[src/rtl/pc_gen_pkg.sv]
// Shared types and constants for the PC generator.
package pc_gen_pkg;

  typedef enum logic [1:0] {
    PC_SEQ    = 2'b00,
    PC_BRANCH = 2'b01,
    PC_JALR   = 2'b10,
    PC_RET    = 2'b11
  } pc_sel_e;

  localparam logic [31:0] PC_RESET_VECTOR = 32'h0000_1000;

endpackage

[src/rtl/pc_ras.sv]
// Return-address stack: circular buffer; a push when full overwrites the oldest entry.
module pc_ras
  import pc_gen_pkg::*;
#(
  parameter int WIDTH = 32,
  parameter int DEPTH = 4
) (
  input  logic             clk,
  input  logic             rst,
  input  logic             push,
  input  logic             pop,
  input  logic [WIDTH-1:0] din,
  output logic [WIDTH-1:0] top,
  output logic             empty,
  output logic             full
);

  localparam int PW = $clog2(DEPTH);
  localparam int CW = $clog2(DEPTH + 1);

  logic [DEPTH-1:0][WIDTH-1:0] mem_q, mem_d;
  logic [PW-1:0]               ptr_q, ptr_d;
  logic [CW-1:0]               cnt_q, cnt_d;

  assign top   = mem_q[ptr_q];
  assign empty = (cnt_q == '0);
  assign full  = (cnt_q == CW'(DEPTH));

  always_comb begin
    mem_d = mem_q;
    ptr_d = ptr_q;
    cnt_d = cnt_q;
    if (push && pop) begin
      // Pop-then-push collapses to an in-place replace of the top entry.
      mem_d[ptr_q] = din;
    end else if (push) begin
      ptr_d        = ptr_q + PW'(1);
      mem_d[ptr_d] = din;
      if (!full) cnt_d = cnt_q + CW'(1);
    end else if (pop && !empty) begin
      ptr_d = ptr_q - PW'(1);
      cnt_d = cnt_q - CW'(1);
    end
  end

  always_ff @(posedge clk or posedge rst) begin
    if (rst) begin
      ptr_q <= '0;
      cnt_q <= '0;
    end else begin
      ptr_q <= ptr_d;
      cnt_q <= cnt_d;
    end
  end

  // Entry contents carry no reset; the count alone defines validity.
  always_ff @(posedge clk) mem_q <= mem_d;

endmodule

[src/rtl/pc_gen.sv]
// Program-counter generator with seq/branch/jalr/return selection and misalign rejection.
// Define PC_GEN_RAS_EN to build in the return-address stack; otherwise return acts as jalr.
module pc_gen
  import pc_gen_pkg::*;
#(
  parameter int               WIDTH        = 32,
  parameter logic [WIDTH-1:0] RESET_VECTOR = WIDTH'(PC_RESET_VECTOR),
  parameter int               RAS_DEPTH    = 4
) (
  input  logic             clk,
  input  logic             rst,
  input  logic             stall,
  input  logic [1:0]       pc_sel,
  input  logic [WIDTH-1:0] imm,
  input  logic [WIDTH-1:0] rs1,
  input  logic             is_call,
  output logic [WIDTH-1:0] pc_curr,
  output logic [WIDTH-1:0] pc_plus4,
  output logic             misalign,
  output logic             ras_empty
);

  pc_sel_e          sel;
  logic [WIDTH-1:0] pc_q, pc_d, target, jalr_sum, jalr_tgt, ras_top;
  logic             misalign_q, misalign_d, reject, adv, pop_req, ras_empty_w;

  assign sel      = pc_sel_e'(pc_sel);
  assign pc_plus4 = pc_q + WIDTH'(4);
  assign jalr_sum = rs1 + imm;
  assign jalr_tgt = {jalr_sum[WIDTH-1:1], 1'b0};

  always_comb begin
    target  = pc_plus4;
    pop_req = 1'b0;
    case (sel)
      PC_BRANCH: target = pc_q + imm;
      PC_JALR:   target = jalr_tgt;
      PC_RET: begin
        if (!ras_empty_w) begin
          target  = ras_top;
          pop_req = 1'b1;
        end else begin
          target = jalr_tgt;
        end
      end
      default:   target = pc_plus4;
    endcase
  end

  // A misaligned target freezes the PC and suppresses any stack update.
  assign reject = |target[1:0];
  assign adv    = !stall && !reject;

  always_comb begin
    pc_d       = adv ? target : pc_q;
    misalign_d = stall ? misalign_q : reject;
  end

  always_ff @(posedge clk or posedge rst) begin
    if (rst) begin
      pc_q       <= RESET_VECTOR;
      misalign_q <= 1'b0;
    end else begin
      pc_q       <= pc_d;
      misalign_q <= misalign_d;
    end
  end

`ifdef PC_GEN_RAS_EN
  logic push, pop, ras_full_unused;
  assign push = adv && is_call;
  assign pop  = adv && pop_req;

  pc_ras #(
    .WIDTH (WIDTH),
    .DEPTH (RAS_DEPTH)
  ) u_ras (
    .clk   (clk),
    .rst   (rst),
    .push  (push),
    .pop   (pop),
    .din   (pc_plus4),
    .top   (ras_top),
    .empty (ras_empty_w),
    .full  (ras_full_unused)
  );
`else
  localparam int ras_depth_unused = RAS_DEPTH;
  logic ras_sig_unused;
  assign ras_sig_unused = is_call | pop_req;
  assign ras_top        = '0;
  assign ras_empty_w    = 1'b1;
`endif

  assign pc_curr   = pc_q;
  assign misalign  = misalign_q;
  assign ras_empty = ras_empty_w;

endmodule

[config.mk]
export PLATFORM = asap7
export DESIGN_NAME = pc_gen
export DESIGN_NICKNAME = d
export VERILOG_FILES = /design/src/rtl/pc_gen_pkg.sv /design/src/rtl/pc_ras.sv /design/src/rtl/pc_gen.sv
export SDC_FILE = /design/constraint.sdc
export NUM_CORES = 1
export LEC_CHECK = 0
export BUFFER_PORTS_ARGS = -buffer_cell BUFx4_ASAP7_75t_R
export CAP_MARGIN = 20
export CORE_ASPECT_RATIO = 0.9
export CORE_MARGIN = 0.5
export CORE_UTILIZATION = 54
export CORNER = TC
export CTS_CLUSTER_SIZE = 12
export DETAILED_ROUTE_END_ITERATION = 7
export HOLD_SLACK_MARGIN = 2.0
export PLACE_DENSITY = 0.86
export SLEW_MARGIN = 20
export SYNTH_ARGS = -nofsm -noshare
export SYNTH_HDL_FRONTEND = slang
export SYNTH_SLANG_ARGS = --single-unit
[constraint.sdc]
# times in ps, capacitances in fF
create_clock -name clk -period 450 [get_ports clk]
set_input_delay 45 -clock clk [delete_from_list [all_inputs] [get_ports clk]]
set_output_delay 45 -clock clk [all_outputs]
set_load 5 [all_outputs]
* Word-level counts from Yosys, hierarchy flattened *
Index checks and enable logic that the tools add are counted.

storage, ports and cells
  flip-flop bits (word level) = 33
  word-level logic and storage cells = 14
  input port bits = 70
  output and inout port bits = 66

cells by class
  reductions and logical operators = 5
  equal/unequal tests = 3
  muxes and demuxes = 1
  add/sub/neg operators = 3

operators with widths
  operator               number
  $add 32x32->32         2
  $pmux 32 s2            1
  $add 32x3->32 const B  1
  $eq 2x2->1 const B     2
  $reduce_or 2->1        2
  $eq 2x1->1 const B     1
  $logic_not 1->1        2
  $logic_and 1x1->1      1

* Longest topological paths before layout *
Gate-level depths: netlist of run 1.

  depth after elaboration = 6
  depth in mapped cells = 12
  gate-level depth less buffers = 12

* Worst setup path after synthesis of run 1 *
No wires, ideal clock.

  path kind = reg-to-reg
  start point = register pc_q[2] (netlist: pc_curr[2])
  end point = register pc_q[31] (netlist: pc_curr[31])
  arrival = 480.7 ps
  setup slack = -58.2 ps
  setup time = 27.6 ps
  data required time = 422.4 ps
  path buffers = 0
  clock period less this slack = 508.2 ps
  cell stages (with the launch flop) = 10
  cell sequence = DFFASRHQNx1 > OR5x1 > OR5x1 > OR3x1 > OR4x1 > OR5x1 > OR3x1 > OA211x2 > AND5x1 > AOI22x1

on the way
  word-level cells in the longest chain between the ends = 2
  elaborated cells on any way between the ends = 3
  classes of those cells = add/sub (2); mux (1)

ends and longest elaborated chain
  item                                                    line                        RTL
  from (decl)                                             pc_gen.sv:24                logic [WIDTH-1:0] pc_q, pc_d, target, jalr_sum, jalr_tgt, ras_top;
  from (signal assigned)                                  pc_gen.sv:64                pc_q <= pc_d;
  $add 32x3->32 / $add 32x32->32 (equally long branches)  pc_gen.sv:28, pc_gen.sv:36
  $pmux 32 s2 (*)                                         pc_gen.sv:35                case (sel)

Mark *: on every way between the ends. The rest lies on a longest branch, timed or not.
A chain may end at the register's enable or synchronous reset.

* Worst setup path in the final report of run 1 *
  start point = register pc_q[6] (netlist: pc_curr[6])
  end point = output port pc_plus4[30]

on the way
  word-level cells in the longest chain between the ends = 1

ends and longest elaborated chain
  item           line          RTL
  $add 32x3->32  pc_gen.sv:28  assign pc_plus4 = pc_q + WIDTH'(4);
  to (decl)      pc_gen.sv:18  output logic [WIDTH-1:0] pc_plus4,

Every way passes these cells.

==> impl_metrics.csv, run 1 <==
group,metric,value,unit
yosys,synth_fa_ha_area_share,5.51,%
global_route,grt-ovfl-total,0,
yosys,synth_area,107,µm²
clock_network,numCtsBuffers,5,
timing,rsz0062_at_grt,"yes",
setup_path,critPathArrivalTime,431,ps
drt,drt-wirelength-per-cell,2.40,µm
finish,area_growth,19.0,%
finish,drive_above_1_share,56.4,%
place,place_ws,19.1,ps
die,die_h,14.4,µm
timing,fin_crit_sh,106,%
clock_network,cts.clk_slew.worst_paths,22,ps
clock_network,clk_latency,57,ps
outcome,failed_checks,"negative setup slack",
drt,first_pass_iters,4,
timing,finalMaxSlewViolations,0,
global_route,grt_max_degree,36,
setup_path,crit_fanout,2,
yosys,ys_ff_latch,33,
power_and_ir_drop,powerDensity,10200,nW/µm²
yosys,yosysSeqAreaShare,11.6,%
yosys,yosysUniqueCellTypes,38,
yosys,synth.area.top_cells,"DFFASRHQNx1, XNOR2x2, XOR2x2",
global_route,grt_util_all_layers,14.5,%
yosys,synth_comb_area_leader,"compound AO/OA/AOI/OAI gates",
yosys,syn_area_per_cell,0.120,µm²
place,dp_hpwl,2310,µm
die,rows,49,
finish,diodes,0,
yosys,netlist_instances,897,
outcome,outcome,"complete, but fails checks",
timing,timing.fmax,2.10,GHz
drt,viasPerCell,8.22,
die,coreArea,196,µm²
setup_path,r2r_slack,17,ps
timing,skew,2.82,ps
die,die_x,15.9,µm
place,numPortBuffers,133,
clock_network,cts_root_buffer,"BUFx4",
timing,fin_ws,-25.9,ps
timing,max_slew_margin,25.3,%
timing,fin_crit,476,ps
die,design.die.area,228,µm²
setup_path,cp-start-kind,"register",
timing,finalSetupViolations,8,
yosys,yosysMostFrequentCell,"AND2x2",
yosys,synth_xor_area_share,19.9,%
hold_path,hold_path_class,"in -> reg",
yosys,yosys.area.top_type_share,11.6,%
yosys,async_reset_ff_share,100,%
yosys,synth.largest_area_cell,"DFFASRHQNx1",
power_and_ir_drop,peakVddDrop,3480,µV
clock_network,clk_path_buf_depth,2,
timing,tightest_slew,239,ps
timing,hold_violations,0,
clock_network,clock_sinks,33,
global_route,grt_pass1_vias,8616,
die,start_util,54.9,%
setup_path,endpoint_kind,"output pin",
timing,setup_tns,-97.6,ps
yosys,synth_ff_type,"DFFASRHQNx1",
drt,drt_iter0_drc,330,
yosys,ys_top_cells_by_count,"AND2x2, AO21x1, XNOR2x2, XOR2x2, INVx1",
place,place_congestion,0.632,
finish,fill_cells,1048,
drt,drc,0,
yosys,synth-compound-area-share,31.1,%
drt,vias,9606,
job,maxCapViolCount,0,
finish,post-route-util,65.3,%
drt,postRouteAntennaNets,0,
drt,totalWireLength,2800,µm
setup_path,path_class,"reg -> out",
yosys,yosys.area_share.simple,26.4,%
clock_network,htree_levels,2,
clock_network,cts_tree,"done",
finish,finalNetCount,1142,
die,pin_count,136,
power_and_ir_drop,p_leak,0.104,µW
global_route,grt_pass1_wl,4290,µm
yosys,yosysWarnings,1,
setup_path,required,405,ps
==> power breakdown <==
part | total (µW) | switching [µW] | leakage [µW] | internal [µW]
Sequential | 158 | 33.5 | 0.00598 | 125
Combinational | 1060 | 529 | 0.0965 | 536
Clock | 76.9 | 32.8 | 0.00138 | 44.1
Total | 1300 | 595 | 0.104 | 705
==> worst paths after layout <==
path                                         start                      end  cells past startpoint
min                                          stall     misalign$_DFFE_PP0N_                      3
max reg2reg                 pc_curr[6]$_DFFE_PP0P_  pc_curr[30]$_DFFE_PP0P_                     11
min reg2reg                pc_curr[31]$_DFFE_PP0P_  pc_curr[31]$_DFFE_PP0P_                      1
min in group asynchronous                      rst   pc_curr[0]$_DFFE_PP0P_                      2
max in group asynchronous                      rst  pc_curr[16]$_DFFE_PP0P_                      3
max                         pc_curr[6]$_DFFE_PP0P_             pc_plus4[30]                      9
==> critical path: stages, from the launching register on <==
cell and delay [ps]:
DFFASRHQNx1 63, OR5x1 59, OR5x1 51, OR3x1 38
OR4x1 46, BUFx3 24, OR3x1 31, OA21x2 29
NOR2x2 12, BUFx6f 20
==> sequential cells by signal, indices dropped and copies added, names as in the netlist <==
register	count
pc_curr	32
misalign	1
==> cell type report <==
cell class                      instances  area [µm²]  area share, %
Tap cell                               98        2.86           2.24
Sequential cell                        33        12.5           9.79
Multi-Input combinational cell        758        89.1           69.8
Clock buffer                            8        1.06          0.833
Timing Repair Buffer                  179        18.1           14.2
Tie cell                               34        1.49           1.16
Inverter                               59        2.58           2.02
==> per-stage QoR <==
step	area, µm²	power, µW	instances	hold WS (ps)
CTS	127	1290	1164	25.8
global route	128	1340	1169	25.3
detailed placement	125	1190	1146	65.9
floorplan	109	967	930	62.9
finish	128	1300	1169	26.8
global placement	125	1190	1146	65.2
==> timing repair <==
action / CTS / global route
endpoints found under the setup margin: 8 / 14
setup buffers: 10 / 5
pin swaps: 11 / 10
hold buffers: 0 / 0
gates resized for setup: 21 / 3
==> logic make-up (layout without fill, tap and decap cells) <==
kind of cell,count (synthesis),after routing
other cells,1,34
buf+inv,105,246
xor+xnor,133,133
flops,33,33
simple gates,307,307
compound gates,274,274
fa+ha+maj,44,44
==> per-layer routing <==
layer  track usage [%]  wire length, µm  up-vias  part of all wire (%)
M7                   0                0        -                     0
M6                   0                0        0                     0
M5                1.92               61        2                   2.2
M4                4.02              442       93                    16
M3                28.1             1310      797                    47
M2                36.8              983     5133                    35
M1                   -                -     3581                     -
==> layout by cell type, fill, tap and decap left out, types with 33 or more instances in the layout <==
master / Yosys / final
BUFx3: 0 / 46
OA21x2: 40 / 40
INVx1: 59 / 59
OR2x2: 37 / 37
OR3x1: 43 / 43
DFFASRHQNx1: 33 / 33
AO21x1: 78 / 78
XOR2x2: 65 / 65
AND3x1: 41 / 41
MAJx2: 42 / 42
AND2x2: 102 / 102
XNOR2x2: 68 / 68
BUFx4: 0 / 125
TIEHIx1: 1 / 34
(Power assumes the default switching activity.)
==> inputs of run 2 (changes only) <==
--- a/config.mk
+++ b/config.mk
@@ -11,6 +11,7 @@
 export CORE_MARGIN = 0.5
 export CORE_UTILIZATION = 54
 export CORNER = TC
+export CTS_BUF_LIST = BUFx2_ASAP7_75t_R BUFx4_ASAP7_75t_R BUFx8_ASAP7_75t_R
 export CTS_CLUSTER_SIZE = 12
 export DETAILED_ROUTE_END_ITERATION = 7
 export HOLD_SLACK_MARGIN = 2.0
==> run 2 against run 1 <==
Compared with the run above: the run still ends with negative setup slack unresolved; clock-buffer cell count down 1; fmax up 0.44%; combinational power about the same; sequential share of layout area about the same; largest cell class unchanged.
==> impl_metrics.csv, run 2 (synthesis gave the netlist of run 1 again) <==
group,metric,value,unit
outcome,outcome,"complete, but fails checks",
outcome,failed_checks,"negative setup slack",
finish,diodes,0,
place,dp_hpwl,2310,µm
hold_path,hold_depth,3,
finish,final_cell_mix,"BUFx4, AND2x2, AO21x1",
hold_path,min_from,"stall",
setup_path,rr_endpoint,"pc_curr[30]$_DFFE_PP0P_",
die,die_x,15.9,µm
place,place_ws,19.1,ps
finish,layout_commonest_cell,"BUFx4",
global_route,top_usage_layer,"M2",
setup_path,endpoint_kind,"output pin",
finish,final_area,128,µm²
timing,fin_crit_sh,105,%
finish,instances_no_fill,1169,
drt,viasPerCell,8.26,
die,start_util,54.9,%
global_route,use_m3,28.1,%
clock_network,clock_sinks,33,
clock_network,clk_latency,57,ps
timing,fin_crit,474,ps
clock_network,htree_levels,2,
power_and_ir_drop,powerDensity,10100,nW/µm²
timing,timing.fmax,2.11,GHz
setup_path,critPathArrivalTime,429,ps
global_route,grt-ovfl-total,0,
die,rows,49,
drt,vias,9660,
global_route,m4_usage,4.02,%
setup_path,cp-start-kind,"register",
global_route,grt_pass1_wl,4290,µm
clock_network,cts_tree,"done",
power_and_ir_drop,peakVddDrop,3480,µV
drt,drc,0,
setup_path,setup.worst_path.start,"pc_curr[6]$_DFFE_PP0P_",
job,maxCapViolCount,0,
finish,post-route-util,65.2,%
clock_network,cts.clk_slew.worst_paths,22,ps
setup_path,path_class,"reg -> out",
clock_network,cts_hold_buf,0,
timing,max_slew_margin,25.6,%
setup_path,required,405,ps
finish,largest_register_ffs,32,
die,coreArea,196,µm²
power_and_ir_drop,p_leak,0.104,µW
place,placedCellCount,1146,
global_route,grt_pass1_vias,8607,
timing,skew,3.02,ps
timing,finalMaxSlewViolations,0,
setup_path,r2r_start,"pc_curr[6]$_DFFE_PP0P_",
global_route,grtUsagem2,36.8,%
finish,drive_above_1_share,56.4,%
hold_path,hold_path_class,"in -> reg",
drt,postRouteAntennaNets,0,
drt,drt-wirelength-per-cell,2.40,µm
setup_path,crit_fanout,2,
place,post_dp_cell_area,125,µm²
timing,fin_ws,-23.8,ps
setup_path,r2r_slack,20,ps
clock_network,numCtsBuffers,5,
die,die_h,14.4,µm
drt,first_pass_iters,4,
timing,tightest_slew,238,ps
setup_path,r2r_cells,11,
drt,drt_iter0_drc,350,
drt,totalWireLength,2800,µm
clock_network,clk_path_buf_depth,2,
finish,area_growth,18.8,%
global_route,grt_max_degree,36,
finish,finalNetCount,1142,
timing,hold_violations,0,
hold_path,holdPathEnd,"misalign$_DFFE_PP0N_",
clock_network,cts_root_buffer,"BUFx4",
place,numPortBuffers,133,
die,design.die.area,228,µm²
timing,finalSetupViolations,7,
global_route,grt_util_all_layers,14.6,%
place,place_congestion,0.632,
timing,rsz0062_at_grt,"yes",
finish,fill_cells,1046,
die,pin_count,136,
==> run 2: cell types whose count changed in the layout (fill, tap and decap cells not counted) <==
cell / previous run / this run
INVx2: 0 / 1
BUFx10: 1 / 0
==> run 2: cell type report <==
cell class | instances | area [µm²] | share of cell area, %
clock inverter | 1 | 0.0583 | 0.0457
tap | 98 | 2.86 | 2.24
timing repair buffer | 179 | 18.1 | 14.2
inverter | 59 | 2.58 | 2.02
sequential | 33 | 12.5 | 9.80
tie | 34 | 1.49 | 1.17
clock buffer | 7 | 0.860 | 0.674
multi-input combinational | 758 | 89.1 | 69.9
==> run 2: metal layers <==
metal	up-vias	wire, µm
M2	5133	974
M7	-	0
M6	2	0
M4	96	452
M3	844	1310
M1	3581	-
M5	4	61
==> run 2: power breakdown <==
part           internal, µW  switching [µW]  total (µW)
combinational           536             528        1060
sequential              125            33.3         158
clock                  35.4            33.2        68.6
total                   696             595        1290
==> run 2: worst max-delay path, cell delays in order, from the launching register on <==
cell and delay, ps:
DFFASRHQNx1 63, OR5x1 57, OR5x1 50, OR3x1 38, OR4x1 46, BUFx3 24
OR3x1 31, OA21x2 29, NOR2x2 12, BUFx6f 20
==> run 2: per-stage QoR <==
stage	hold WS (ps)	power, µW	setup TNS, ps
finish	26.6	1290	-81.7
global route	24.9	1330	-177
CTS	25.5	1280	-132
detailed placement	65.9	1190	0
global placement	65.2	1190	0
floorplan	62.9	967	-94.2
==> run 2: timing repair <==
| item | in CTS | in global routing |
|---|---|---|
| endpoints found under the setup margin | 8 | 14 |
| pin swaps | 11 | 10 |
| setup buffers | 10 | 5 |
| gates resized for setup | 21 | 3 |
==> run 2: worst max-delay path by stage <==
stage                               to  slack (ps)
2_1_floorplan  pc_curr[31]$_DFFE_PP0P_         -42
3_3_place_gp   pc_curr[31]$_DFFE_PP0P_          22
3_5_place_dp   pc_curr[31]$_DFFE_PP0P_          19
4_1_cts                   pc_plus4[30]         -31
5_1_grt                   pc_plus4[30]         -35
6_report                  pc_plus4[30]         -24
==> inputs of run 3 (changes only) <==
==> constraint.sdc (replaced) <==
# times in ps, capacitances in fF
create_clock -name clk -period 450 [get_ports clk]
set_input_delay 67.5 -clock clk [delete_from_list [all_inputs] [get_ports clk]]
set_output_delay 67.5 -clock clk [all_outputs]
set_load 5 [all_outputs]
==> run 3 against run 2 <==
Compared with the run above: largest power group unchanged; critical endpoint is now pc_plus4[31]; global-route usage about the same; via count increased by 1.6%; clock power decreased by 8.5%; the run still ends with negative setup slack unresolved; cell count increased by 0.86%; cell area increased by 0.88%; die area unchanged; first-iteration DRC count decreased by 39%; non-clock buffer count increased by 10.
==> impl_metrics.csv, run 3 (synthesis gave the netlist of run 1 again) <==
group,metric,value,unit
outcome,outcome,"complete, but fails checks",
outcome,failed_checks,"negative setup slack",
setup_path,cp-start-kind,"register",
power_and_ir_drop,power.total,1300,µW
setup_path,path_class,"reg -> out",
die,design.die.area,228,µm²
power_and_ir_drop,p_leak,0.106,µW
setup_path,path_delay_family,"simple AND/OR/NAND/NOR gates",
timing,tightest_slew,168,ps
global_route,grt_max_degree,38,
finish,layout_commonest_cell,"BUFx4",
power_and_ir_drop,switching_power,597,µW
setup_path,required,383,ps
setup_path,critPathArrivalTime,430,ps
clock_network,clk_latency,58,ps
job,maxCapViolCount,0,
drt,drc,0,
power_and_ir_drop,p_int,700,µW
setup_path,cp_common_cell,"OR5x1",
drt,postRouteAntennaNets,0,
finish,area_growth,19.9,%
timing,finalMaxSlewViolations,0,
clock_network,cts_root_buffer,"BUFx4",
power_and_ir_drop,powerDensity,10100,nW/µm²
timing,max_slew_margin,47.4,%
finish,diodes,0,
place,dp_hpwl,2280,µm
finish,final_cell_mix,"BUFx4, AND2x2, AO21x1",
global_route,grt_pass1_vias,8631,
setup_path,endpoint_kind,"output pin",
clock_network,clock_sinks,33,
die,pin_count,136,
clock_network,cts_tree,"done",
finish,largest_register_ffs,32,
drt,vias,9818,
setup_path,worstPathCellList,"OR5x1, OR5x1, OR3x1, OR4x1, OR5x1, XNOR2x2, BUFx6f",
setup_path,critPathBufInv,1,
power_and_ir_drop,clock_power_share,4.8,%
timing,fin_crit,497,ps
setup_path,cp_slowest_cell,"DFFASRHQNx1",
timing,finalSetupViolations,14,
drt,viasPerCell,8.33,
timing,rsz0062_at_grt,"yes",
finish,finalNetCount,1152,
timing,fin_ws,-47.0,ps
drt,drt-wirelength-per-cell,2.36,µm
clock_network,cts.clk_slew.worst_paths,22,ps
clock_network,cts_hold_buf,0,
power_and_ir_drop,p_comb_share,83.2,%
hold_path,hold_path_class,"in -> reg",
die,rows,49,
clock_network,clk_path_buf_depth,2,
timing,whs,47.1,ps
drt,totalWireLength,2790,µm
timing,fin_crit_sh,110,%
timing,skew,3.27,ps
place,place_ws,2.55,ps
drt,first_pass_iters,4,
die,die_h,14.4,µm
power_and_ir_drop,power_switching_share,46.0,%
drt,drt_iter0_drc,215,
power_and_ir_drop,seq_power_share,11.9,%
setup_path,crit_fanout,3,
clock_network,htree_levels,2,
setup_path,critPathMaxStageDelay,63,ps
place,numPortBuffers,133,
global_route,grt_pass1_wl,4270,µm
global_route,grt_util_all_layers,14.6,%
power_and_ir_drop,peakVddDrop,3820,µV
die,die_x,15.9,µm
timing,timing.fmax,2.01,GHz
clock_network,numCtsBuffers,5,
timing,hold_violations,0,
global_route,grt-ovfl-total,0,
finish,drive_above_1_share,56.9,%
die,start_util,54.9,%
die,coreArea,196,µm²
place,place_congestion,0.634,
run 3: path summary, 6_finish.rpt:
path                       slack, ps  cells after the start                      end                    start
setup / recovery                 -47                      7             pc_plus4[31]   pc_curr[5]$_DFFE_PP0P_
hold / removal                    47                      3     misalign$_DFFE_PP0N_                    stall
setup reg to reg                   9                      9  pc_curr[31]$_DFFE_PP0P_   pc_curr[5]$_DFFE_PP0P_
hold reg to reg                   65                      1  pc_curr[31]$_DFFE_PP0P_  pc_curr[31]$_DFFE_PP0P_
max in group asynchronous        300                      3  pc_curr[17]$_DFFE_PP0P_                      rst
min in group asynchronous         53                      2   pc_curr[1]$_DFFE_PP0P_                      rst
run 3: stage by stage:
step | instances | util, % | setup TNS [ps] | instance area, µm²
3_3_place_gp | 1149 | 63.9 | 0 | 125
4_1_cts | 1173 | 65.4 | -297 | 128
2_1_floorplan | 930 | - | -145 | 109
6_report | 1179 | 65.8 | -349 | 129
5_1_grt | 1179 | 65.8 | -513 | 129
3_5_place_dp | 1149 | 63.9 | 0 | 125
run 3: metal layers:
| layer | routed length, µm | GRT usage (%) | vias up |
|---|---|---|---|
| M2 | 963 | 36.0 | 5232 |
| M4 | 457 | 4.65 | 109 |
| M6 | 0 | 0 | 0 |
| M5 | 74 | 2.78 | 0 |
| M1 | - | - | 3601 |
| M7 | 0 | 0 | - |
| M3 | 1290 | 27.7 | 876 |
run 3: repair_timing:
| item | 4_1_cts | 5_1_grt |
|---|---|---|
| gates resized for setup | 33 | 4 |
| setup endpoints to repair | 15 | 16 |
| setup buffers | 16 | 6 |
| pin swaps | 14 | 10 |
run 3: cell type report:
type | count | area (µm²)
multi-input combinational | 758 | 89.2
clock buffer | 7 | 0.758
fill | 1027 | 67.0
tap | 98 | 2.86
clock inverter | 1 | 0.0729
inverter | 59 | 2.60
tie | 34 | 1.49
sequential | 33 | 12.5
timing repair buffer | 189 | 19.2
run 3: worst min-delay path, delay by kind of cell:
family          cells  cell delay (ps)
buf+inv             2               30
compound gates      1               24
run 3: power groups by stage:
stage | logic [µW] | clock network, µW | registers, µW
floorplan | 809 | 0 | 158
global placement | 1030 | 0 | 156
detailed placement | 1040 | 0 | 157
CTS | 1070 | 62.8 | 154
global route | 1110 | 66.1 | 157
finish | 1080 | 62.8 | 155
